The PDK used here is ASAP7 with modified .lib files: the timing, capacitance and power values were changed, while the .lef, .gds and wire RC files are unchanged. All results below are for the modified .lib, and differ from what the original PDK gives.

==> config.mk <==
export PLATFORM = asap7
export DESIGN_NAME = eflags_unit
export DESIGN_NICKNAME = d
export VERILOG_FILES = /design/src/rtl/execute_pkg.sv /design/src/rtl/cc_eval.sv /design/src/rtl/eflags_unit.sv
export SDC_FILE = /design/constraint.sdc
export NUM_CORES = 1
export LEC_CHECK = 0
export BUFFER_PORTS_ARGS = -buffer_cell BUFx2_ASAP7_75t_R
export CELL_PAD_IN_SITES_DETAIL_PLACEMENT = 0
export CELL_PAD_IN_SITES_GLOBAL_PLACEMENT = 2
export CORE_ASPECT_RATIO = 2
export CORE_MARGIN = 1
export CORE_UTILIZATION = 18
export CORNER = TC
export DETAILED_ROUTE_END_ITERATION = 8
export GPL_TIMING_DRIVEN = 0
export PLACE_DENSITY = 0.83
export SYNTH_ARGS = -nofsm -noshare
export SYNTH_HDL_FRONTEND = slang
export SYNTH_SLANG_ARGS = --single-unit
export TC_NLDM_LIB_FILES = /design/modified/asap7sc7p5t_AO_RVT_TT_nldm_211120.lib /design/modified/asap7sc7p5t_INVBUF_RVT_TT_nldm_220122.lib /design/modified/asap7sc7p5t_OA_RVT_TT_nldm_211120.lib /design/modified/asap7sc7p5t_SIMPLE_RVT_TT_nldm_211120.lib /design/modified/asap7sc7p5t_SEQ_RVT_TT_nldm_220123.lib
==> constraint.sdc <==
# times in ps, capacitances in fF
create_clock -name CLK -period 411 [get_ports CLK]
set_input_delay 20.55 -clock CLK [delete_from_list [all_inputs] [get_ports CLK]]
set_output_delay 20.55 -clock CLK [all_outputs]
set_load 2 [all_outputs]
==> src/rtl/execute_pkg.sv <==
// Shared execute-stage definitions: ALU op encodings, EFLAGS bit positions,
// reserved-bit handling and the per-op flag merge used by the EFLAGS unit.
package execute_pkg;

  typedef enum logic [2:0] {
    OpAdd = 3'd0,
    OpOr  = 3'd1,
    OpNot = 3'd2,
    OpDaa = 3'd3,
    OpAnd = 3'd4,
    OpCld = 3'd5,
    OpSub = 3'd6,
    OpStd = 3'd7
  } alu_op_e;

  // Condition codes come in pairs; the low tttn bit negates the pair's base test.
  typedef enum logic [2:0] {
    CcPairO  = 3'd0,
    CcPairB  = 3'd1,
    CcPairE  = 3'd2,
    CcPairBe = 3'd3,
    CcPairS  = 3'd4,
    CcPairP  = 3'd5,
    CcPairL  = 3'd6,
    CcPairLe = 3'd7
  } cc_pair_e;

  typedef enum logic [0:0] {
    StEmpty = 1'b0,
    StFull  = 1'b1
  } state_e;

  localparam int unsigned FlagCf = 0;
  localparam int unsigned FlagPf = 2;
  localparam int unsigned FlagAf = 4;
  localparam int unsigned FlagZf = 6;
  localparam int unsigned FlagSf = 7;
  localparam int unsigned FlagDf = 10;
  localparam int unsigned FlagOf = 11;

  localparam logic [31:0] BitCf = 32'(1) << FlagCf;
  localparam logic [31:0] BitPf = 32'(1) << FlagPf;
  localparam logic [31:0] BitAf = 32'(1) << FlagAf;
  localparam logic [31:0] BitZf = 32'(1) << FlagZf;
  localparam logic [31:0] BitSf = 32'(1) << FlagSf;
  localparam logic [31:0] BitDf = 32'(1) << FlagDf;
  localparam logic [31:0] BitOf = 32'(1) << FlagOf;

  localparam logic [31:0] MaskArith = BitOf | BitSf | BitZf | BitAf | BitPf | BitCf;
  localparam logic [31:0] MaskLogic = BitOf | BitSf | BitZf | BitPf | BitCf;
  localparam logic [31:0] MaskDaa   = BitSf | BitZf | BitAf | BitPf | BitCf;

  // Bit 1 always reads as one; bits 3, 5, 15 and 22-31 always read as zero.
  localparam logic [31:0] EflagsRsvdOne  = 32'h0000_0002;
  localparam logic [31:0] EflagsRsvdZero = 32'hFFC0_8028;
  localparam logic [31:0] EflagsReset    = 32'h0000_0002;

  function automatic logic [31:0] op_update_mask(alu_op_e op);
    logic [31:0] mask;
    case (op)
      OpAdd, OpSub: mask = MaskArith;
      OpOr, OpAnd:  mask = MaskLogic;
      OpDaa:        mask = MaskDaa;
      OpCld, OpStd: mask = BitDf;
      default:      mask = '0;
    endcase
    return mask;
  endfunction

  function automatic logic [31:0] eflags_merge(logic [31:0] arch, logic [31:0] flags,
                                               alu_op_e op);
    logic [31:0] mask;
    logic [31:0] src;
    logic [31:0] res;
    mask = op_update_mask(op);
    src  = flags;
    // CLD/STD write a fixed direction flag regardless of the ALU flags.
    if (op == OpCld) begin
      src = '0;
    end else if (op == OpStd) begin
      src = BitDf;
    end
    res = (arch & ~mask) | (src & mask);
    return (res | EflagsRsvdOne) & ~EflagsRsvdZero;
  endfunction

endpackage

==> src/rtl/cc_eval.sv <==
// Combinational x86 condition-code (tttn) evaluator over an EFLAGS value.
module cc_eval
  import execute_pkg::*;
(
  input  logic [31:0] flags_i,
  input  logic [3:0]  cc_i,
  output logic        taken_o
);

  logic of, sf, zf, pf, cf;
  logic base;
  logic unused_flags;

  assign of = flags_i[FlagOf];
  assign sf = flags_i[FlagSf];
  assign zf = flags_i[FlagZf];
  assign pf = flags_i[FlagPf];
  assign cf = flags_i[FlagCf];

  assign unused_flags = ^{flags_i[31:12], flags_i[10:8], flags_i[5:3], flags_i[1]};

  always_comb begin
    base = 1'b0;
    unique case (cc_pair_e'(cc_i[3:1]))
      CcPairO:  base = of;
      CcPairB:  base = cf;
      CcPairE:  base = zf;
      CcPairBe: base = cf | zf;
      CcPairS:  base = sf;
      CcPairP:  base = pf;
      CcPairL:  base = sf ^ of;
      CcPairLe: base = zf | (sf ^ of);
      default:  base = 1'b0;
    endcase
    taken_o = base ^ cc_i[0];
  end

endmodule

==> src/rtl/eflags_unit.sv <==
// EFLAGS merge unit: folds ALU flags into the architectural EFLAGS per op and
// presents the merged value plus an optional condition result in a one-entry output buffer.
module eflags_unit
  import execute_pkg::*;
(
  input  logic        CLK,
  input  logic        RST,
  input  logic        in_valid,
  output logic        in_ready,
  input  logic [2:0]  in_op,
  input  logic [31:0] in_flags,
  input  logic [3:0]  in_cc,
  input  logic        in_cc_req,
  input  logic        flush,
  output logic        out_valid,
  input  logic        out_ready,
  output logic [31:0] out_eflags,
  output logic        out_cc_taken,
  output logic [31:0] arch_eflags
);

  state_e      state_q, state_d;
  logic [31:0] arch_q, arch_d;
  logic [31:0] out_eflags_q, out_eflags_d;
  logic        cc_taken_q, cc_taken_d;
  logic [31:0] merged;
  logic        cc_taken_raw;
  logic        accept;

  assign out_valid    = (state_q == StFull);
  assign in_ready     = !out_valid || out_ready;
  assign accept       = in_valid && in_ready;
  assign out_eflags   = out_eflags_q;
  assign out_cc_taken = cc_taken_q;
  assign arch_eflags  = arch_q;

  assign merged = eflags_merge(arch_q, in_flags, alu_op_e'(in_op));

  // Condition is judged on the freshly merged flags, not the old register.
  cc_eval u_cc_eval (
    .flags_i (merged),
    .cc_i    (in_cc),
    .taken_o (cc_taken_raw)
  );

  always_comb begin
    state_d      = state_q;
    arch_d       = arch_q;
    out_eflags_d = out_eflags_q;
    cc_taken_d   = cc_taken_q;
    if (accept) begin
      state_d      = StFull;
      arch_d       = merged;
      out_eflags_d = merged;
      cc_taken_d   = in_cc_req && cc_taken_raw;
    end else if (flush) begin
      state_d = StEmpty;
    end else if (state_q == StFull && out_ready) begin
      state_d = StEmpty;
    end
  end

  always_ff @(posedge CLK) begin
    if (RST) begin
      state_q      <= StEmpty;
      arch_q       <= EflagsReset;
      out_eflags_q <= EflagsReset;
      cc_taken_q   <= 1'b0;
    end else begin
      state_q      <= state_d;
      arch_q       <= arch_d;
      out_eflags_q <= out_eflags_d;
      cc_taken_q   <= cc_taken_d;
    end
  end

endmodule

==> asap7_excerpts/config.mk <==
# Excerpt of asap7/config.mk
# The design's config.mk overrides what is set with ?=.
export DONT_USE_CELLS          = *x1p*_ASAP7* *xp*_ASAP7*
export DONT_USE_CELLS          += SDF* ICG*
export MIN_ROUTING_LAYER       ?= M2
export MIN_CLK_ROUTING_LAYER   ?= M4
export MAX_ROUTING_LAYER       ?= M7
==> asap7_excerpts/tech.lef <==
# Excerpt of asap7/lef/asap7_tech_1x_201209.lef
LAYER M2
  TYPE ROUTING ;
  DIRECTION HORIZONTAL ;
  WIDTH 0.018 ;
  PITCH 0.045 0.036 ;
END M2
LAYER M3
  TYPE ROUTING ;
  DIRECTION VERTICAL ;
  PITCH 0.036 ;
  WIDTH 0.018 ;
END M3
LAYER M4
  TYPE ROUTING ;
  DIRECTION HORIZONTAL ;
  PITCH 0.048 ;
  WIDTH 0.024 ;
END M4
LAYER M5
  TYPE ROUTING ;
  DIRECTION VERTICAL ;
  PITCH 0.048 ;
  WIDTH 0.024 ;
END M5
LAYER M6
  TYPE ROUTING ;
  DIRECTION HORIZONTAL ;
  PITCH 0.064 ;
  WIDTH 0.032 ;
END M6
LAYER M7
  TYPE ROUTING ;
  DIRECTION VERTICAL ;
  PITCH 0.064 ;
  WIDTH 0.032 ;
  TYPE ROUTING ;
  DIRECTION VERTICAL ;
END M7
# Excerpt of asap7/lef/asap7sc7p5t_28_R_1x_220121a.lef
SITE asap7sc7p5t
  CLASS CORE ;
  SIZE 0.054 BY 0.270 ;
END asap7sc7p5t
==> asap7_excerpts/setRC.tcl <==
# Excerpt of asap7/setRC.tcl
# Resistance in kohm and capacitance in fF, per um of wire. Final timing uses extracted values instead.
set_layer_rc -layer M2 -resistance 4.62311E-02 -capacitance 1.84542E-01
set_layer_rc -layer M3 -resistance 3.63251E-02 -capacitance 1.53955E-01
set_layer_rc -layer M4 -resistance 2.03083E-02 -capacitance 1.89434E-01
set_layer_rc -layer M5 -resistance 1.93005E-02 -capacitance 1.71593E-01
set_layer_rc -layer M6 -resistance 1.18619E-02 -capacitance 1.76146E-01
set_layer_rc -layer M7 -resistance 1.25311E-02 -capacitance 1.47030E-01
set_wire_rc -signal -resistance 3.23151E-02 -capacitance 1.73323E-01
set_wire_rc -clock -resistance 5.13971E-02 -capacitance 1.44549E-01
==> asap7_excerpts/modified/cells.lib <==
/* modified .lib: these are not the original PDK's values */
/* An excerpt, not the whole library; the values are the modified ones that the flow read. Cells:
   for some kinds of gate, the type with the most instances after synthesis of the first run. It
   also covers part of the worst setup path after synthesis of the first run. Delay tables are given
   for some arcs of that path, cut to the rows and columns near its slews and loads. Further tables
   are examples, with their first few index points only. Units and nominal conditions, the same in
   each file, are given once. Other cells, attributes and tables are omitted. */
/* /design/modified/asap7sc7p5t_AO_RVT_TT_nldm_211120.lib (modified) */
library (asap7sc7p5t_AO_RVT_TT_nldm_211120) {
  delay_model : table_lookup;
  capacitive_load_unit (1,ff);
  leakage_power_unit : "1pW";
  time_unit : "1ps";
  voltage_unit : "1V";
  nom_voltage : 0.7;
  lu_table_template (delay_template_7x7_x1) {
    variable_1 : input_net_transition;
    variable_2 : total_output_net_capacitance;
  }
  power_lut_template (power_template_7x7_x1) {
    variable_1 : input_transition_time;
    variable_2 : total_output_net_capacitance;
  }
  cell (AO21x1_ASAP7_75t_R) {
    area : 0.08748;
    leakage_power () {
      value : 72.7998;
    }
    pin (Y) {
      direction : output;
      function : "(A1 * A2) + (B)";
      max_capacitance : 46.08;
      timing () {
        related_pin : "A1";
        timing_sense : positive_unate;
        timing_type : combinational;
        cell_rise (delay_template_7x7_x1) {
          index_1 ("5, 10");
          index_2 ("0.72, 1.44, 2.88");
          values ( \
            "17.5016, 20.9368, 27.1787", \
            "18.6646, 22.098, 28.3343" \
          );
        }
      }
      internal_power () {
        related_pin : "B";
        when : "(!A1 * !A2)";
        rise_power (power_template_7x7_x1) {
          index_1 ("5, 10");
          index_2 ("0.72, 1.44");
          values ( \
            "0.135436, 0.140869", \
            "0.129862, 0.134988" \
          );
        }
      }
    }
    pin (A1) {
      direction : input;
      capacitance : 0.44482;
    }
    pin (A2) {
      direction : input;
      capacitance : 0.456016;
    }
    pin (B) {
      direction : input;
      capacitance : 0.45659;
    }
  }
}
/* /design/modified/asap7sc7p5t_INVBUF_RVT_TT_nldm_220122.lib (modified) */
library (asap7sc7p5t_INVBUF_RVT_TT_nldm_211120) {
  lu_table_template (delay_template_7x7_x1) {
    variable_1 : input_net_transition;
    variable_2 : total_output_net_capacitance;
  }
  power_lut_template (power_template_7x7_x1) {
    variable_1 : input_transition_time;
    variable_2 : total_output_net_capacitance;
  }
  cell (BUFx2_ASAP7_75t_R) {
    area : 0.0729;
    leakage_power () {
      value : 84.5841;
    }
    pin (Y) {
      direction : output;
      function : "A";
      max_capacitance : 92.16;
      internal_power () {
        related_pin : "A";
        rise_power (power_template_7x7_x1) {
          index_1 ("5, 10, 20");
          index_2 ("1.44, 2.88, 5.76");
          values ( \
            "0.1512, 0.15843, 0.16496", \
            "0.148029, 0.154659, 0.162053", \
            "0.141428, 0.145661, 0.150408" \
          );
        }
      }
    }
    pin (A) {
      direction : input;
      capacitance : 0.582364;
    }
  }
  cell (BUFx3_ASAP7_75t_R) {
    area : 0.08748;
    pin (Y) {
      direction : output;
      function : "A";
      max_capacitance : 92.16;
      timing () {
        related_pin : "A";
        timing_sense : positive_unate;
        timing_type : combinational;
        cell_rise (delay_template_7x7_x1) {
          index_1 ("10, 20");
          index_2 ("2.88, 5.76");
          values ( \
            "37.836, 46.0203", \
            "44.175, 52.3043" \
          );
        }
      }
    }
    pin (A) {
      direction : input;
      capacitance : 0.686253;
    }
  }
  cell (INVx1_ASAP7_75t_R) {
    area : 0.04374;
    leakage_power () {
      value : 40.4155;
    }
    pin (Y) {
      direction : output;
      function : "!A";
      max_capacitance : 46.08;
      timing () {
        related_pin : "A";
        timing_sense : negative_unate;
        timing_type : combinational;
        cell_rise (delay_template_7x7_x1) {
          index_1 ("5, 10");
          index_2 ("0.72, 1.44");
          values ( \
            "11.6731, 16.6317", \
            "14.7019, 19.6309" \
          );
        }
      }
    }
    pin (A) {
      direction : input;
      capacitance : 0.657124;
    }
  }
}
/* /design/modified/asap7sc7p5t_OA_RVT_TT_nldm_211120.lib (modified) */
library (asap7sc7p5t_OA_RVT_TT_nldm_211120) {
  lu_table_template (delay_template_7x7_x1) {
    variable_1 : input_net_transition;
    variable_2 : total_output_net_capacitance;
  }
  cell (OA211x2_ASAP7_75t_R) {
    area : 0.11664;
    leakage_power () {
      value : 166.368;
    }
    pin (Y) {
      direction : output;
      function : "(A1 * B * C) + (A2 * B * C)";
      max_capacitance : 92.16;
    }
    pin (A1) {
      direction : input;
      capacitance : 0.405116;
    }
    pin (A2) {
      direction : input;
      capacitance : 0.429034;
    }
    pin (B) {
      direction : input;
      capacitance : 0.326864;
    }
    pin (C) {
      direction : input;
      capacitance : 0.335697;
    }
  }
  cell (OA21x2_ASAP7_75t_R) {
    area : 0.10206;
    pin (Y) {
      direction : output;
      function : "(A1 * B) + (A2 * B)";
      max_capacitance : 92.16;
      timing () {
        related_pin : "A2";
        timing_sense : positive_unate;
        timing_type : combinational;
        cell_rise (delay_template_7x7_x1) {
          index_1 ("10, 20, 40");
          index_2 ("1.44, 2.88, 5.76");
          values ( \
            "35.3538, 41.2686, 51.5082", \
            "40.3812, 46.3501, 56.5797", \
            "49.0372, 55.0879, 65.3935" \
          );
        }
      }
    }
    pin (A1) {
      direction : input;
      capacitance : 0.460388;
    }
    pin (A2) {
      direction : input;
      capacitance : 0.48546;
    }
    pin (B) {
      direction : input;
      capacitance : 0.475303;
    }
  }
}
/* /design/modified/asap7sc7p5t_SIMPLE_RVT_TT_nldm_211120.lib (modified) */
library (asap7sc7p5t_SIMPLE_RVT_TT_nldm_211120) {
  lu_table_template (delay_template_7x7_x1) {
    variable_1 : input_net_transition;
    variable_2 : total_output_net_capacitance;
  }
  cell (AND2x2_ASAP7_75t_R) {
    area : 0.08748;
    pin (Y) {
      direction : output;
      function : "(A * B)";
      max_capacitance : 92.16;
      timing () {
        related_pin : "B";
        timing_sense : positive_unate;
        timing_type : combinational;
        cell_rise (delay_template_7x7_x1) {
          index_1 ("20, 40");
          index_2 ("1.44, 2.88");
          values ( \
            "46.7348, 53.6777", \
            "56.6201, 63.7327" \
          );
        }
      }
    }
    pin (A) {
      direction : input;
      capacitance : 0.41566;
    }
    pin (B) {
      direction : input;
      capacitance : 0.452637;
    }
  }
  cell (AND4x1_ASAP7_75t_R) {
    area : 0.10206;
    leakage_power () {
      value : 103.183;
    }
    pin (Y) {
      direction : output;
      function : "(A * B * C * D)";
      max_capacitance : 46.08;
      timing () {
        related_pin : "B";
        timing_sense : positive_unate;
        timing_type : combinational;
        cell_rise (delay_template_7x7_x1) {
          index_1 ("10, 20, 40");
          index_2 ("0.72, 1.44, 2.88");
          values ( \
            "56.3849, 64.4456, 77.9903", \
            "60.617, 68.6583, 82.1836", \
            "69.1327, 77.2686, 90.5732" \
          );
        }
      }
    }
    pin (A) {
      direction : input;
      capacitance : 0.511373;
    }
    pin (B) {
      direction : input;
      capacitance : 0.475168;
    }
    pin (C) {
      direction : input;
      capacitance : 0.472401;
    }
    pin (D) {
      direction : input;
      capacitance : 0.48829;
    }
  }
  cell (NAND2x1_ASAP7_75t_R) {
    area : 0.08748;
    leakage_power () {
      value : 66.6019;
    }
    pin (Y) {
      direction : output;
      function : "(!A) + (!B)";
      max_capacitance : 46.08;
      timing () {
        related_pin : "A";
        timing_sense : negative_unate;
        timing_type : combinational;
        cell_rise (delay_template_7x7_x1) {
          index_1 ("5, 10, 20");
          index_2 ("0.72, 1.44");
          values ( \
            "17.3298, 22.28", \
            "20.1945, 25.3072", \
            "26.3037, 31.32" \
          );
        }
      }
    }
    pin (A) {
      direction : input;
      capacitance : 0.732735;
    }
    pin (B) {
      direction : input;
      capacitance : 0.732845;
    }
  }
  cell (NOR3x1_ASAP7_75t_R) {
    area : 0.16038;
    leakage_power () {
      value : 78.6962;
    }
    pin (Y) {
      direction : output;
      function : "(!A * !B * !C)";
      max_capacitance : 46.08;
      timing () {
        related_pin : "A";
        timing_sense : negative_unate;
        timing_type : combinational;
        cell_rise (delay_template_7x7_x1) {
          index_1 ("5, 10");
          index_2 ("0.72, 1.44");
          values ( \
            "17.6853, 23.4516", \
            "20.2845, 26.2108" \
          );
        }
      }
    }
    pin (A) {
      direction : input;
      capacitance : 1.00004;
    }
    pin (B) {
      direction : input;
      capacitance : 0.97144;
    }
    pin (C) {
      direction : input;
      capacitance : 0.938752;
    }
  }
  cell (OR2x2_ASAP7_75t_R) {
    area : 0.08748;
    pin (Y) {
      direction : output;
      function : "(A) + (B)";
      max_capacitance : 92.16;
      timing () {
        related_pin : "A";
        timing_sense : positive_unate;
        timing_type : combinational;
        cell_rise (delay_template_7x7_x1) {
          index_1 ("20, 40");
          index_2 ("1.44, 2.88");
          values ( \
            "31.2747, 35.7023", \
            "39.0909, 43.5686" \
          );
        }
      }
    }
    pin (A) {
      direction : input;
      capacitance : 0.461112;
    }
    pin (B) {
      direction : input;
      capacitance : 0.473895;
    }
  }
  cell (OR3x1_ASAP7_75t_R) {
    area : 0.08748;
    leakage_power () {
      value : 57.2962;
    }
    pin (Y) {
      direction : output;
      function : "(A) + (B) + (C)";
      max_capacitance : 46.08;
    }
    pin (A) {
      direction : input;
      capacitance : 0.538273;
    }
    pin (B) {
      direction : input;
      capacitance : 0.503286;
    }
    pin (C) {
      direction : input;
      capacitance : 0.503547;
    }
  }
  cell (TIEHIx1_ASAP7_75t_R) {
    area : 0.04374;
    leakage_power () {
      value : 0.727771;
    }
    pin (H) {
      direction : output;
      function : "1";
    }
  }
  cell (XNOR2x2_ASAP7_75t_R) {
    area : 0.16038;
    leakage_power () {
      value : 122.999;
    }
    pin (Y) {
      direction : output;
      function : "(A * B) + (!A * !B)";
      max_capacitance : 92.16;
      timing () {
        related_pin : "A";
        timing_sense : positive_unate;
        timing_type : combinational;
        when : "B";
        cell_rise (delay_template_7x7_x1) {
          index_1 ("5, 10");
          index_2 ("1.44, 2.88");
          values ( \
            "24.1316, 28.2042", \
            "25.404, 29.476" \
          );
        }
      }
    }
    pin (A) {
      direction : input;
      capacitance : 0.778124;
    }
    pin (B) {
      direction : input;
      capacitance : 0.752278;
    }
  }
}
/* /design/modified/asap7sc7p5t_SEQ_RVT_TT_nldm_220123.lib (modified) */
library (asap7sc7p5t_SEQ_RVT_TT_nldm_220123) {
  lu_table_template (delay_template_7x7) {
    variable_1 : input_net_transition;
    variable_2 : total_output_net_capacitance;
  }
  power_lut_template (passive_power_template_7x1) {
    variable_1 : input_transition_time;
  }
  cell (DFFHQNx1_ASAP7_75t_R) {
    area : 0.2916;
    leakage_power () {
      value : 213.655;
    }
    pin (QN) {
      direction : output;
      function : "IQN";
      max_capacitance : 46.08;
      timing () {
        related_pin : "CLK";
        timing_sense : non_unate;
        timing_type : rising_edge;
        cell_rise (delay_template_7x7) {
          index_1 ("5, 10");
          index_2 ("1.44, 2.88, 5.76");
          values ( \
            "76.6026, 88.3485, 108.044", \
            "79.1648, 90.9131, 110.606" \
          );
        }
      }
    }
    pin (CLK) {
      direction : input;
      capacitance : 0.351305;
      internal_power () {
        when : "(!D * !QN)";
        fall_power (passive_power_template_7x1) {
          index_1 ("5, 10");
          values ( \
            "0.636959, 0.63315" \
          );
        }
      }
    }
    pin (D) {
      direction : input;
      capacitance : 0.413528;
    }
    ff (IQN,IQNN) {
      clocked_on : "CLK";
      next_state : "!D";
    }
  }
}
# results with the modified .lib
## After elaboration in Yosys (flattened, before gate mapping)

Index checks and enable logic that the tools add are counted.

| operators by class | value |
|---|---|
| reduce and logical (&&, ||, !) cells | 11 |
| equality and inequality tests | 13 |
| bitwise logic cells | 8 |
| multiplexer cells | 7 |

Operators by type and width:

| kind | count |
|---|---|
| $pmux 12 s4 | 1 |
| $mux 22 | 2 |
| $eq 3x3->1 const B | 8 |
| $and 22x12->22 | 1 |
| $and 22x22->22 | 1 |
| $not 12->22 | 1 |
| $or 22x22->22 | 1 |
| $eq 3x2->1 const B | 3 |
| $pmux 1 s8 | 1 |
| $eq 3x1->1 const B | 2 |
| $logic_not 3->1 | 2 |
| $reduce_or 2->1 | 3 |
| $logic_and 1x1->1 | 3 |
| $mux 1 | 3 |
| $reduce_bool 3->1 | 1 |
| $or 1x1->1 | 2 |
| $xor 1x1->1 | 2 |
| $logic_not 1->1 | 1 |
| $logic_or 1x1->1 | 1 |

| word-level totals | value |
|---|---|
| logic and storage cells | 42 |
| bits in registers | 20 |
| input port bits | 45 |
| output and inout port bits | 67 |

## Logic depth before layout (Yosys ltp)

Gate-level depths: netlist of the first run.

| depth | value |
|---|---|
| depth after elaboration | 11 |
| gate-level depth with buffers | 7 |
| depth with buffers taken out | 7 |

## Modules after synthesis

A second synthesis of the first run with hierarchy kept.

| unflattened totals | value |
|---|---|
| cells, all modules | 154 |
| area, all modules | 14.434 µm² |

By module, submodules not included:

| module | instances | cells each | area each (µm²) |
|---|---|---|---|
| eflags_unit | 1 | 140 | 13.035 |
| cc_eval | 1 | 14 | 1.400 |

## Least setup slack after synthesis of the first run

Ideal clock, no wire load.

| timing | value |
|---|---|
| path kind | flip-flop to flip-flop |
| start point | register state_q, in the netlist out_valid |
| end point | register out_eflags_q[4], in the netlist out_eflags[4] |
| cell stages (with the launch flop) | 7 |
| path buffers | 1 |
| data required time | 380.4 ps |
| data arrival time | 377.5 ps |
| slack | 2.8 ps |
| cell sequence | DFFHQNx1 > OR2x2 > BUFx3 > AND2x2 > AND4x1 > AND3x1 > OA21x2 |

| on the way | value |
|---|---|
| longest elaborated chain between the ends | 3 |

Ends and longest elaborated chain:

| what | line | RTL |
|---|---|---|
| start: declaration | eflags_unit.sv:22 | `state_e state_q, state_d;` |
| start signal: assignment | eflags_unit.sv:65 | `state_q <= StEmpty;` |
| start signal: assignment | eflags_unit.sv:70 | `state_q <= state_d;` |
| $logic_not 1->1 | eflags_unit.sv:31 | `assign in_ready = !out_valid \|\| out_ready;` |
| $logic_or 1x1->1 | eflags_unit.sv:31 |  |
| net in_ready | eflags_unit.sv:9 | `output logic in_ready,` |
| $logic_and 1x1->1 | eflags_unit.sv:32 | `assign accept = in_valid && in_ready;` |
| end signal: assignment | eflags_unit.sv:67 | `out_eflags_q <= EflagsReset;` |
| end signal: assignment | eflags_unit.sv:72 | `out_eflags_q <= out_eflags_d;` |
| end: declaration | eflags_unit.sv:24 | `logic [31:0] out_eflags_q, out_eflags_d;` |

The timed path passes the listed nets, and every way through them passes these cells.
A chain may end at the register's enable or synchronous reset.

## Final worst setup path of the first run

| timing | value |
|---|---|
| start point | register state_q, in the netlist out_valid |
| end point | register out_eflags_q[4], in the netlist out_eflags[4] |

| on the way | value |
|---|---|
| longest elaborated chain between the ends | 3 |

Ends and longest elaborated chain:

| what | line |
|---|---|
| $logic_not 1->1 | eflags_unit.sv:31 |
| $logic_or 1x1->1 | eflags_unit.sv:31 |
| $logic_and 1x1->1 | eflags_unit.sv:32 |

No other way between the ends.

## Use of the excerpt's cells after synthesis of the first run

Instances and area:

| cell | count | total area (µm²) |
|---|---|---|
| BUFx2 | 61 | 4.447 |
| INVx1 | 17 | 0.744 |
| DFFHQNx1 | 9 | 2.624 |
| AO21x1 | 9 | 0.787 |
| OA211x2 | 6 | 0.700 |
| AND4x1 | 6 | 0.612 |
| OA21x2 | 5 | 0.510 |
| OR3x1 | 5 | 0.437 |
| AND2x2 | 4 | 0.350 |
| NAND2x1 | 3 | 0.262 |
| NOR3x1 | 1 | 0.160 |
| XNOR2x2 | 1 | 0.160 |
| BUFx3 | 1 | 0.087 |
| OR2x2 | 1 | 0.087 |
| TIEHIx1 | 1 | 0.044 |
| other types (9) | 17 | 1.939 |
| total | 147 | 13.953 |

## Cell delays on the worst setup path before layout of the first run

Ideal clock, no wire load.

| start of the path | value |
|---|---|
| path kind | flip-flop to flip-flop |
| clock arrival at the launching flip-flop | 0.0 ps |

Arc by arc:

| cell | timing arc | edge in and out | input slew (ps) | output load (fF) | arc delay (ps) | arrival at the output (ps) |
|---|---|---|---|---|---|---|
| DFFHQNx1 | CLK->QN | rise->rise | 0.0 | 1.65 | 75.7 | 75.7 |
| OR2x2 | A->Y | rise->rise | 39.3 | 0.69 | 36.5 | 112.2 |
| BUFx3 | A->Y | rise->rise | 11.7 | 5.01 | 44.9 | 157.1 |
| AND2x2 | B->Y | rise->rise | 36.6 | 1.93 | 57.4 | 214.5 |
| AND4x1 | B->Y | rise->rise | 28.3 | 1.25 | 70.1 | 284.6 |
| AND3x1 | B->Y | rise->rise | 38.5 | 0.48 | 55.7 | 340.3 |
| OA21x2 | A2->Y | rise->rise | 22.5 | 0.41 | 37.2 | 377.5 |

| end of the path | value |
|---|---|
| data arrival time | 377.5 ps |
| data required time | 380.4 ps |
| slack | 2.8 ps |

# results with the modified .lib
==> results.yml, run 1 <==
yosys:
  synthTopCellsByArea: "BUFx2 (32%), DFFHQNx1 (19%), AO21x1 (5.6%), INVx1 (5.3%), OA211x2 (5.0%)"
  synth_largest_type_area_fraction_pct: 31.9
  synth.yosys.seq_area_share_pct: 18.8
  post_synth_inst_count: 147
  synth_seq_cells: 9
  synth_top_cell_by_area: "BUFx2"
  post_synth_num_cell_types: 24
  synth.yosys.warnings: 1
  syn-mean-instance-area_um2: 0.0949
  synthesized_area_um2: 14.0
clock_network:
  clk-insertion-delay-late_ps: 98
  clkTransAtPathRegs_ps: 26
  cts_buffer_depth: 2
  cts.sink_count: 9
  cts_tree: "built"
  cts_buffers: 3
  cts_root_buf: "BUFx4"
  cts.htree.levels: 1
die:
  num_io_pins: 112
  die_height_um: 14.5
  chipWidth_um: 8.23
  placeableCoreArea_um2: 74.8
  fp.dieArea_um2: 119
  initial_utilization_pct: 18.7
  std_cell_rows: 45
routing:
  dr_total_vias: 1314
  finalWirelength_um: 362
  m3WireLength_um: 156
  detail_route.drc_violations: 0
  total_length_of_routed_m4_wires_um: 65
  first_pass_iters: 2
  route.antenna.remaining_nets: 0
  drt_first_iter_violations: 8
  avgRoutedWirePerCell_um: 1.09
  m2Wirelength_um: 105
  vias_per_cell: 3.96
timing:
  fin_setup_tns_ps: 0
  final_max_slew_viols: 0
  final.min_clock_period_ps: 368
  report.final.hold_viol_count: 0
  slew-limit-headroom_pct: 62.7
  rsz0062_at_grt: "no"
  timing.final.crit_share_pct: 89.6
  clock.fmax_mhz: 2720
  worstMarginPinSlew_ps: 119
  setup_violations: 0
  fin_worst_skew_ps: 2.10
  postLayoutSetupSlackWorst_ps: 42.7
finish:
  design_area_um2: 22.3
  area_used_by_multi_input_combinational_logic_um2: 6.02
  antennaDiodeCount: 0
  num-fill-cells: 409
  area_growth_syn_to_layout_pct: 59.6
  final_layout_size_suffix_gt1_share_pct: 52.9
  final_net_count: 288
  register_area_um2: 2.62
critical_path:
  crit_buf_inv: 0
  top_family_by_delay_on_critical_path: "simple AND/OR/NAND/NOR gates"
  critical_path.max_fanout: 7
  timing.critical_path.slowest_stage_cell: "DFFHQNx1"
  crit_required_ps: 493
  critical_path.reg2reg.startpoint: "out_valid"
  worstSetupEndpointType: "flop"
  critical_path_arrival_ps: 451
  setup.worst_path.class: "flop to flop"
  cp_slowest_stage_delay_ps: 84
  critical_path.startpoint: "out_valid"
  timing.critical_path.from_type: "flop"
  cp_cell_sequence: "OR2x2, AND2x4, AND4x1, AND3x1, OA21x2"
outcome:
  status: "completed"
grt:
  gr-usage-all-layers_pct: 3.63
  globalRouteOverflowTotal: 0
  maximum_number_of_pins_on_one_net_before_global_route_repair: 11
  grt_pass1_wl_um: 535
  grt_pass1_vias: 1212
power:
  power.density_nw_per_um2: 4420
  p_leak_nw: 14.2
  max-vdd-ir-drop_uv: 569
hold_path:
  hold_path.class: "input pin to flop"
  hold_path.startpoint: "in_op[1]"
place:
  detailedPlacementHpwl_um: 329
  finalWeightedCongestion: 0.491
  buffer_ports.inserted: 35
  dp_slack_ps: -22.1
  dpl-instance-area_um2: 21.2
flow_run:
  max_cap_violations: 0
==> state kept, by name (all words and copies together), names as in the netlist <==
name,cells
out_cc_taken,1
out_valid,1
out_eflags,7
==> cell families (layout without fill, tap and decap cells) <==
kind of cell / Yosys count / in the layout / share of synthesized area [%]
flops: 9 / 9 / 18.8
compound gates: 29 / 29 / 23.0
buf+inv: 79 / 126 / 37.8
other cells: 2 / 50 / 0.627
xor+xnor: 1 / 1 / 1.15
simple gates: 27 / 27 / 18.6
==> cells in the mapped netlist <==
cell type and n:
INVx1 17, AND4x1 6, BUFx2 61, NAND2x2 1, NAND2x1 3, AND2x2 4
XNOR2x2 1, OR3x1 5, OA21x2 5, NOR3x1 1, NOR2x1 1, BUFx3 1
OR2x2 1, OR4x1 1, TIELOx1 1, OAI21x1 3, AOI21x1 2, AND3x1 4
AO21x1 9, OA211x2 6, DFFHQNx1 9, AOI211x1 3, TIEHIx1 1, AO21x2 1
==> worst paths after layout <==
kind / endpoint / slack (ps) / cells past startpoint
setup / recovery: out_eflags[4] / 43 / 5
setup reg to reg: out_eflags[4] / 43 / 5
hold / removal: out_eflags[10] / 5 / 3
hold reg to reg: out_eflags[10] / 114 / 2
==> stage by stage <==
| step | utilization (%) | total power [mW] | hold slack [ps] | cells |
|---|---|---|---|---|
| after CTS | 29.8 | 0.0979 | 6.60 | 332 |
| after global routing | 29.8 | 0.102 | 8.38 | 332 |
| final | 29.8 | 0.0983 | 4.88 | 332 |
| after detailed placement | 28.4 | 0.0757 | 52.2 | 320 |
| after global placement | 28.4 | 0.0756 | 52.0 | 320 |
| after floorplan | - | 0.0665 | 10.4 | 195 |
==> layout make-up <==
| class | instances | share of cell area, % |
|---|---|---|
| Timing Repair Buffer | 44 | 14.5 |
| Multi-Input combinational cell | 57 | 27.0 |
| Buffer | 61 | 20.0 |
| Inverter | 17 | 3.34 |
| Tie cell | 50 | 9.82 |
| Tap cell | 90 | 11.8 |
| Sequential cell | 9 | 11.8 |
| Clock buffer | 4 | 1.70 |
==> layout by cell type (no fill, tap or decap) <==
cell / netlist / layout
AND2x4: 0 / 1
AO21x2: 1 / 1
NOR3x1: 1 / 1
AO21x1: 9 / 9
AOI211x1: 3 / 3
OR3x1: 5 / 5
OA21x2: 5 / 5
DFFHQNx1: 9 / 9
NAND2x1: 3 / 3
BUFx3: 1 / 2
NOR2x1: 1 / 1
BUFx2: 61 / 104
OAI21x1: 3 / 3
OA211x2: 6 / 6
INVx1: 17 / 17
AND3x1: 4 / 4
TIEHIx1: 1 / 2
TIELOx1: 1 / 48
OR2x2: 1 / 1
AOI21x1: 2 / 2
XNOR2x2: 1 / 1
NAND2x2: 1 / 1
BUFx4: 0 / 3
AND4x1: 6 / 6
AND2x2: 4 / 3
OR4x1: 1 / 1
==> worst min-delay path: stages <==
cell,delay [ps]
BUFx2,35
OR3x1,38
AND3x1,33
==> layer usage <==
metal / share of wire [%] / vias up / global-route usage, %
M1: - / 561 / -
M2: 29 / 607 / 5.42
M3: 43 / 116 / 6.71
M4: 18 / 30 / 2.87
M5: 9.4 / 0 / 3.12
M6: 0 / 0 / 0
M7: 0 / - / 0
==> power breakdown <==
| group | internal, mW | switching [mW] |
|---|---|---|
| sequential | 0.0311 | 0.000826 |
| combinational | 0.0226 | 0.0218 |
| clock | 0.0133 | 0.00866 |
| total | 0.0670 | 0.0313 |
==> what timing repair did <==
action	CTS	global route
setup buffers	1	1
setup endpoints to repair	1	1
pin swaps	0	2
hold buffers	7	0
gates resized for setup	1	0
hold endpoints to repair	3	0
(Power assumes the default switching activity.)
==> run 2, diff against run 1 <==
ABC_AREA = 1   (was default)
PLACE_DENSITY = 0.82   (was 0.83)
# results with the modified .lib
==> results.yml, run 2 <==
outcome:
  status: "completed"
critical_path:
  cp_cell_sequence: "OR2x2, BUFx6f, NAND2x2, INVx4, NAND2x1, AOI21x1, NAND2x1, AOI21x1, BUFx2"
  cp_slowest_stage_delay_ps: 81
  crit_required_ps: 507
  timing.critical_path.from_type: "flop"
  crit_buf_inv: 3
  r2r-end: "out_cc_taken"
  logic_depth_of_the_worst_register_to_register_path: 9
  worstSetupEndpointType: "flop"
  reg2reg_setup_slack_ps: 49
  critical_path.reg2reg.startpoint: "out_valid"
  setup.worst_path.class: "flop to flop"
  crit_end: "out_cc_taken"
  top_family_by_delay_on_critical_path: "simple AND/OR/NAND/NOR gates"
  timing.critical_path.slowest_stage_cell: "DFFHQNx1"
  critical_path.max_fanout: 8
  critical_path_arrival_ps: 458
  critical_path.startpoint: "out_valid"
  critical_path_depth: 9
finish:
  final_net_count: 296
  largest_register_ffs: 7
  antennaDiodeCount: 0
  layout.cells.most_common_list: "BUFx2 (105), TIELOx1 (48), INVx1 (21)"
  num-fill-cells: 443
  area_growth_syn_to_layout_pct: 59.3
  final_layout_size_suffix_gt1_share_pct: 48.0
  layout.cells.most_common: "BUFx2"
clock_network:
  cts_buffers: 3
  cts_tree: "built"
  clk-insertion-delay-late_ps: 96
  cts_root_buf: "BUFx4"
  cts.htree.levels: 1
  clkTransAtPathRegs_ps: 25
  cts.sink_count: 9
  cts_buffer_depth: 2
  cells_resized_by_post_cts_repair: 0
timing:
  fin_setup_tns_ps: 0
  hold-worst-slack_ps: 6.37
  report.final.hold_viol_count: 0
  clock.fmax_mhz: 2760
  worstMarginPinSlew_ps: 76.8
  rsz0062_at_grt: "no"
  setup_violations: 0
  final.min_clock_period_ps: 362
  final_max_slew_viols: 0
  postLayoutSetupSlackWorst_ps: 48.9
  fin_worst_skew_ps: 2.05
  timing.final.crit_share_pct: 88.1
  slew-limit-headroom_pct: 76.0
routing:
  finalWirelength_um: 353
  route.antenna.remaining_nets: 0
  first_pass_iters: 2
  drt_first_iter_violations: 20
  vias_per_cell: 3.67
  detail_route.drc_violations: 0
  dr_total_vias: 1254
  avgRoutedWirePerCell_um: 1.03
power:
  power.internal_mw: 0.0662
  power_mw: 0.0997
  switchingPower_mw: 0.0335
  max-vdd-ir-drop_uv: 648
  p_leak_nw: 13.4
  pwr-share-seq_pct: 32.2
  power.clock.fraction_pct: 21.3
  power.density_nw_per_um2: 4320
  power.switching_fraction_pct: 33.6
  power.share.combinational_pct: 46.5
yosys:
  post_synth_inst_count: 151
  synth.yosys.seq_area_share_pct: 18.1
  post_synth_and_or_nand_nor_area_fraction_pct: 12.8
  adder_and_majority_cell_fraction_of_the_synthesized_area_pct: 0
  synth.yosys.warnings: 1
  synthTopCellsByArea: "BUFx2 (29%), DFFHQNx1 (18%), AOI21x1 (15%), AO21x1 (6.6%), INVx1 (6.3%)"
  synthesized_area_um2: 14.5
  synth_top_cell_by_area: "BUFx2"
  synth_compound_gate_area_share_pct: 31.2
  synthMostInstantiatedCell: "BUFx2"
  share_of_synthesized_flip_flops_with_an_asynchronous_set_or_reset_pct: 0
  synth_seq_cells: 9
  synth_top_cells_by_count: "BUFx2 (57), INVx1 (21), AOI21x1 (18)"
  combinational_family_with_the_most_area_after_synthesis: "buffers and inverters"
  post_synth_num_cell_types: 20
  synth_largest_type_area_fraction_pct: 28.7
  postSynth.topFlopCell: "DFFHQNx1"
  syn-mean-instance-area_um2: 0.0959
  xor_xnor_fraction_of_synth_area_pct: 0
die:
  std_cell_rows: 46
  initial_utilization_pct: 18.6
  fp.dieArea_um2: 122
  placeableCoreArea_um2: 77.8
  chipWidth_um: 8.34
  num_io_pins: 112
  die_height_um: 14.7
flow_run:
  max_cap_violations: 0
grt:
  grt_pass1_wl_um: 552
  maximum_number_of_pins_on_one_net_before_global_route_repair: 9
  globalRouteOverflowTotal: 0
  grt_busiest_layer: "M3"
  grt_use_m2_pct: 4.72
  gr-usage-all-layers_pct: 3.66
  grtUsagem4_pct: 2.90
  grtUsagem3_pct: 7.67
  grt_pass1_vias: 1356
hold_path:
  hold_path.class: "input pin to flop"
  timing.hold.worst_path_depth: 4
place:
  buffer_ports.inserted: 35
  detailedPlacementHpwl_um: 331
  dp_slack_ps: 41.2
  finalWeightedCongestion: 0.501
==> run 2: cell count changes in the layout (fill, tap and decap cells not counted), moves of 3 or more <==
cell,previous run,this run
INVx1,17,21
AOI21x1,2,18
AND4x1,6,0
OA211x2,6,0
AND2x2,3,0
OR3x1,5,1
NOR2x1,1,5
NAND2x1,3,6
==> run 2: kinds of logic (layout without fill, tap and decap cells) <==
family	after synthesis	count (layout)
AO/OA/AOI/OAI	40	40
buffers and inverters	81	132
flip-flops	9	9
other	2	50
AND/OR/NAND/NOR	19	19
==> run 2: per-layer routing <==
layer	wire (µm)	share of wire [%]	up-vias
M1	-	-	567
M2	88	25	560
M3	166	47	96
M4	66	19	31
M5	32	9.1	0
M6	0	0	0
M7	0	0	-
==> run 2: through the flow <==
step / std cells / instance area (µm²) / util [%]
5_1_grt: 342 / 23.1 / 29.6
6_report: 342 / 23.1 / 29.6
4_1_cts: 342 / 23.1 / 29.6
3_3_place_gp: 326 / 21.8 / 28.0
2_1_floorplan: 199 / 16.6 / -
3_5_place_dp: 326 / 21.8 / 28.0
==> run 2: worst min path at each step <==
stage	slack (ps)	endpoint	startpoint
2_1_floorplan	10	out_cc_taken	RST
3_3_place_gp	57	out_cc_taken	RST
3_5_place_dp	57	out_cc_taken	RST
4_1_cts	7	out_eflags[11]	in_flags[11]
5_1_grt	9	out_eflags[11]	in_flags[11]
6_report	6	out_eflags[11]	in_flags[11]
==> run 2: final cells by class <==
cell class,count,area (µm²),share of cell area (%)
inverters,23,1.09,4.74
tie cells,50,2.19,9.48
flip-flops and latches,9,2.62,11.4
repair buffers,47,3.43,14.9
multi-input cells,59,6.37,27.6
well taps,92,2.68,11.6
plain buffers,58,4.30,18.6
clock buffers,4,0.379,1.64
==> run 2: power groups by stage <==
stage	registers, mW	logic, mW	clock network (mW)
after floorplan	0.0332	0.0349	0
after global placement	0.0333	0.0440	0
after detailed placement	0.0333	0.0442	0
after CTS	0.0321	0.0462	0.0216
after global routing	0.0322	0.0495	0.0228
final	0.0321	0.0463	0.0212
==> run 2: what timing repair did <==
item | 4_1_cts | 5_1_grt
setup buffers | 0 | 0
hold buffers | 12 | 0
hold endpoints to repair | 7 | 0
==> run 2: worst reg2reg max path, stage delays in order (launching register included) <==
cell,delay (ps)
DFFHQNx1,81
OR2x2,40
BUFx6f,39
NAND2x2,43
INVx4,38
NAND2x1,34
AOI21x1,14
NAND2x1,22
AOI21x1,13
BUFx2,38
==> run 3, diff against run 2 <==
CORE_UTILIZATION = 17   (was 18)
PLACE_DENSITY = 0.79   (was 0.82)
SYNTH_HIERARCHICAL = 1   (was default)
SYNTH_MINIMUM_KEEP_SIZE = 0   (was default)
clock period = 330 ps   (was 411 ps; I/O delays follow)
# results with the modified .lib
==> results.yml, run 3 <==
die:
  chipWidth_um: 8.64
  std_cell_rows: 48
  num_io_pins: 112
  fp.dieArea_um2: 132
  initial_utilization_pct: 17.6
  die_height_um: 15.3
  placeableCoreArea_um2: 85.4
finish:
  layout.cells.most_common: "BUFx2"
  layout.cells.most_common_list: "BUFx2 (107), TIELOx1 (48), AOI21x1 (23)"
  register_area_um2: 2.62
  largest_register_ffs: 7
  area_growth_syn_to_layout_pct: 63.0
  final_layout_size_suffix_gt1_share_pct: 53.3
  final_net_count: 305
  num-fill-cells: 435
  area_used_by_multi_input_combinational_logic_um2: 6.62
  antennaDiodeCount: 0
routing:
  detail_route.drc_violations: 0
  drt_first_iter_violations: 4
  avgRoutedWirePerCell_um: 1.01
  vias_per_cell: 3.58
  route.antenna.remaining_nets: 0
  finalWirelength_um: 357
  first_pass_iters: 2
  dr_total_vias: 1270
hold_path:
  hold_path.class: "input pin to flop"
place:
  buffer_ports.inserted: 35
  finalWeightedCongestion: 0.526
  dp_slack_ps: -105
  detailedPlacementHpwl_um: 331
timing:
  rsz0062_at_grt: "yes"
  worstMarginPinSlew_ps: 81.0
  final_max_slew_viols: 0
  report.final.hold_viol_count: 0
  setup_violations: 1
  postLayoutSetupSlackWorst_ps: -0.178
  timing.final.crit_share_pct: 100
  fin_worst_skew_ps: 3.38
  clock.fmax_mhz: 3030
  final.min_clock_period_ps: 330
  slew-limit-headroom_pct: 74.7
power:
  switchingPower_mw: 0.0455
  power.switching_fraction_pct: 34.4
  power.clock.fraction_pct: 19.9
  power.share.combinational_pct: 49.0
  power.internal_mw: 0.0869
  p_leak_nw: 13.6
  max-vdd-ir-drop_uv: 986
  power.density_nw_per_um2: 5420
  power_mw: 0.132
  pwr-share-seq_pct: 31.1
yosys:
  syn-mean-instance-area_um2: 0.0974
  synthesized_area_um2: 15.0
  synth.yosys.warnings: 33
  post_synth_inst_count: 154
outcome:
  violations: "negative setup slack"
  status: "finished, violations left"
grt:
  maximum_number_of_pins_on_one_net_before_global_route_repair: 11
  gr-usage-all-layers_pct: 3.37
  globalRouteOverflowTotal: 0
  grt_pass1_wl_um: 572
  grt_pass1_vias: 1394
clock_network:
  cts.htree.levels: 1
  cts_buffers: 3
  cts_root_buf: "BUFx4"
  cts.sink_count: 9
  clk-insertion-delay-late_ps: 96
  cts_tree: "built"
  cts_buffer_depth: 2
  clkTransAtPathRegs_ps: 26
critical_path:
  crit_required_ps: 410
  critical_path.max_fanout: 3
  timing.critical_path.from_type: "flop"
  worstSetupEndpointType: "flop"
  setup.worst_path.class: "flop to flop"
  critical_path_arrival_ps: 410
flow_run:
  max_cap_violations: 0
-- run 3: layout make-up --
type                            count  area share [%]
Multi-Input combinational cell     57            27.1
Clock buffer                        4            1.55
Tie cell                           50            8.94
Buffer                             52            15.9
Sequential cell                     9            10.7
Tap cell                           96            11.4
Timing Repair Buffer               60            18.4
Inverter                           27            6.02
-- run 3: per-stage QoR --
| step | setup TNS [ps] | utilization [%] | instances | instance area, µm² | hold slack, ps |
|---|---|---|---|---|---|
| 5_1_grt | -10.3 | 28.6 | 355 | 24.5 | 10.1 |
| 3_3_place_gp | -104 | 26.3 | 333 | 22.5 | 58.5 |
| 4_1_cts | -4.67 | 29.1 | 361 | 24.8 | 5.22 |
| 2_1_floorplan | -0.0877 | - | 202 | 17.1 | 6.31 |
| 6_report | -0.178 | 28.6 | 355 | 24.5 | 4.76 |
| 3_5_place_dp | -105 | 26.3 | 333 | 22.5 | 59.3 |
-- run 3: repair_timing --
item | CTS | global route
resized for setup | 11 | 3
endpoints found under the setup margin | 9 | 9
hold buffers | 23 | 0
hold endpoints to repair | 9 | 0
setup buffers | 1 | 1
pin swaps | 0 | 0
-- run 3: power groups by stage --
stage          Clock, mW  Combinational, mW  Sequential, mW
2_1_floorplan          0             0.0472          0.0420
3_3_place_gp           0             0.0593          0.0422
3_5_place_dp           0             0.0595          0.0423
4_1_cts           0.0271             0.0657          0.0413
5_1_grt           0.0282             0.0690          0.0414
6_report          0.0263             0.0649          0.0412
-- run 3: layer usage --
metal / vias to the layer above / wire length (µm) / track usage, %
M1: 581 / - / -
M2: 565 / 104 / 4.90
M3: 94 / 161 / 7.03
M4: 30 / 64 / 2.81
M5: 0 / 26 / 1.89
M6: 0 / 0 / 0
M7: - / 0 / 0
-- run 3: final timing paths --
path	from	end	slack, ps	cells after the start
min reg2reg	out_cc_taken	out_cc_taken	86	2
min	RST	out_cc_taken	5	4
max reg2reg	out_eflags[11]	out_cc_taken	-0.2	10
max	out_eflags[11]	out_cc_taken	-0.2	10
-- run 3: critical path, cell delays in order (launching register included) --
cell	delay [ps]
DFFHQNx1	99
AOI21x1	19
AOI21x1	23
INVx2	21
XOR2x2	42
NAND2x2	14
AOI21x1	15
AOI211x1	15
XOR2x2	40
NAND2x1	14
AOI21x1	12
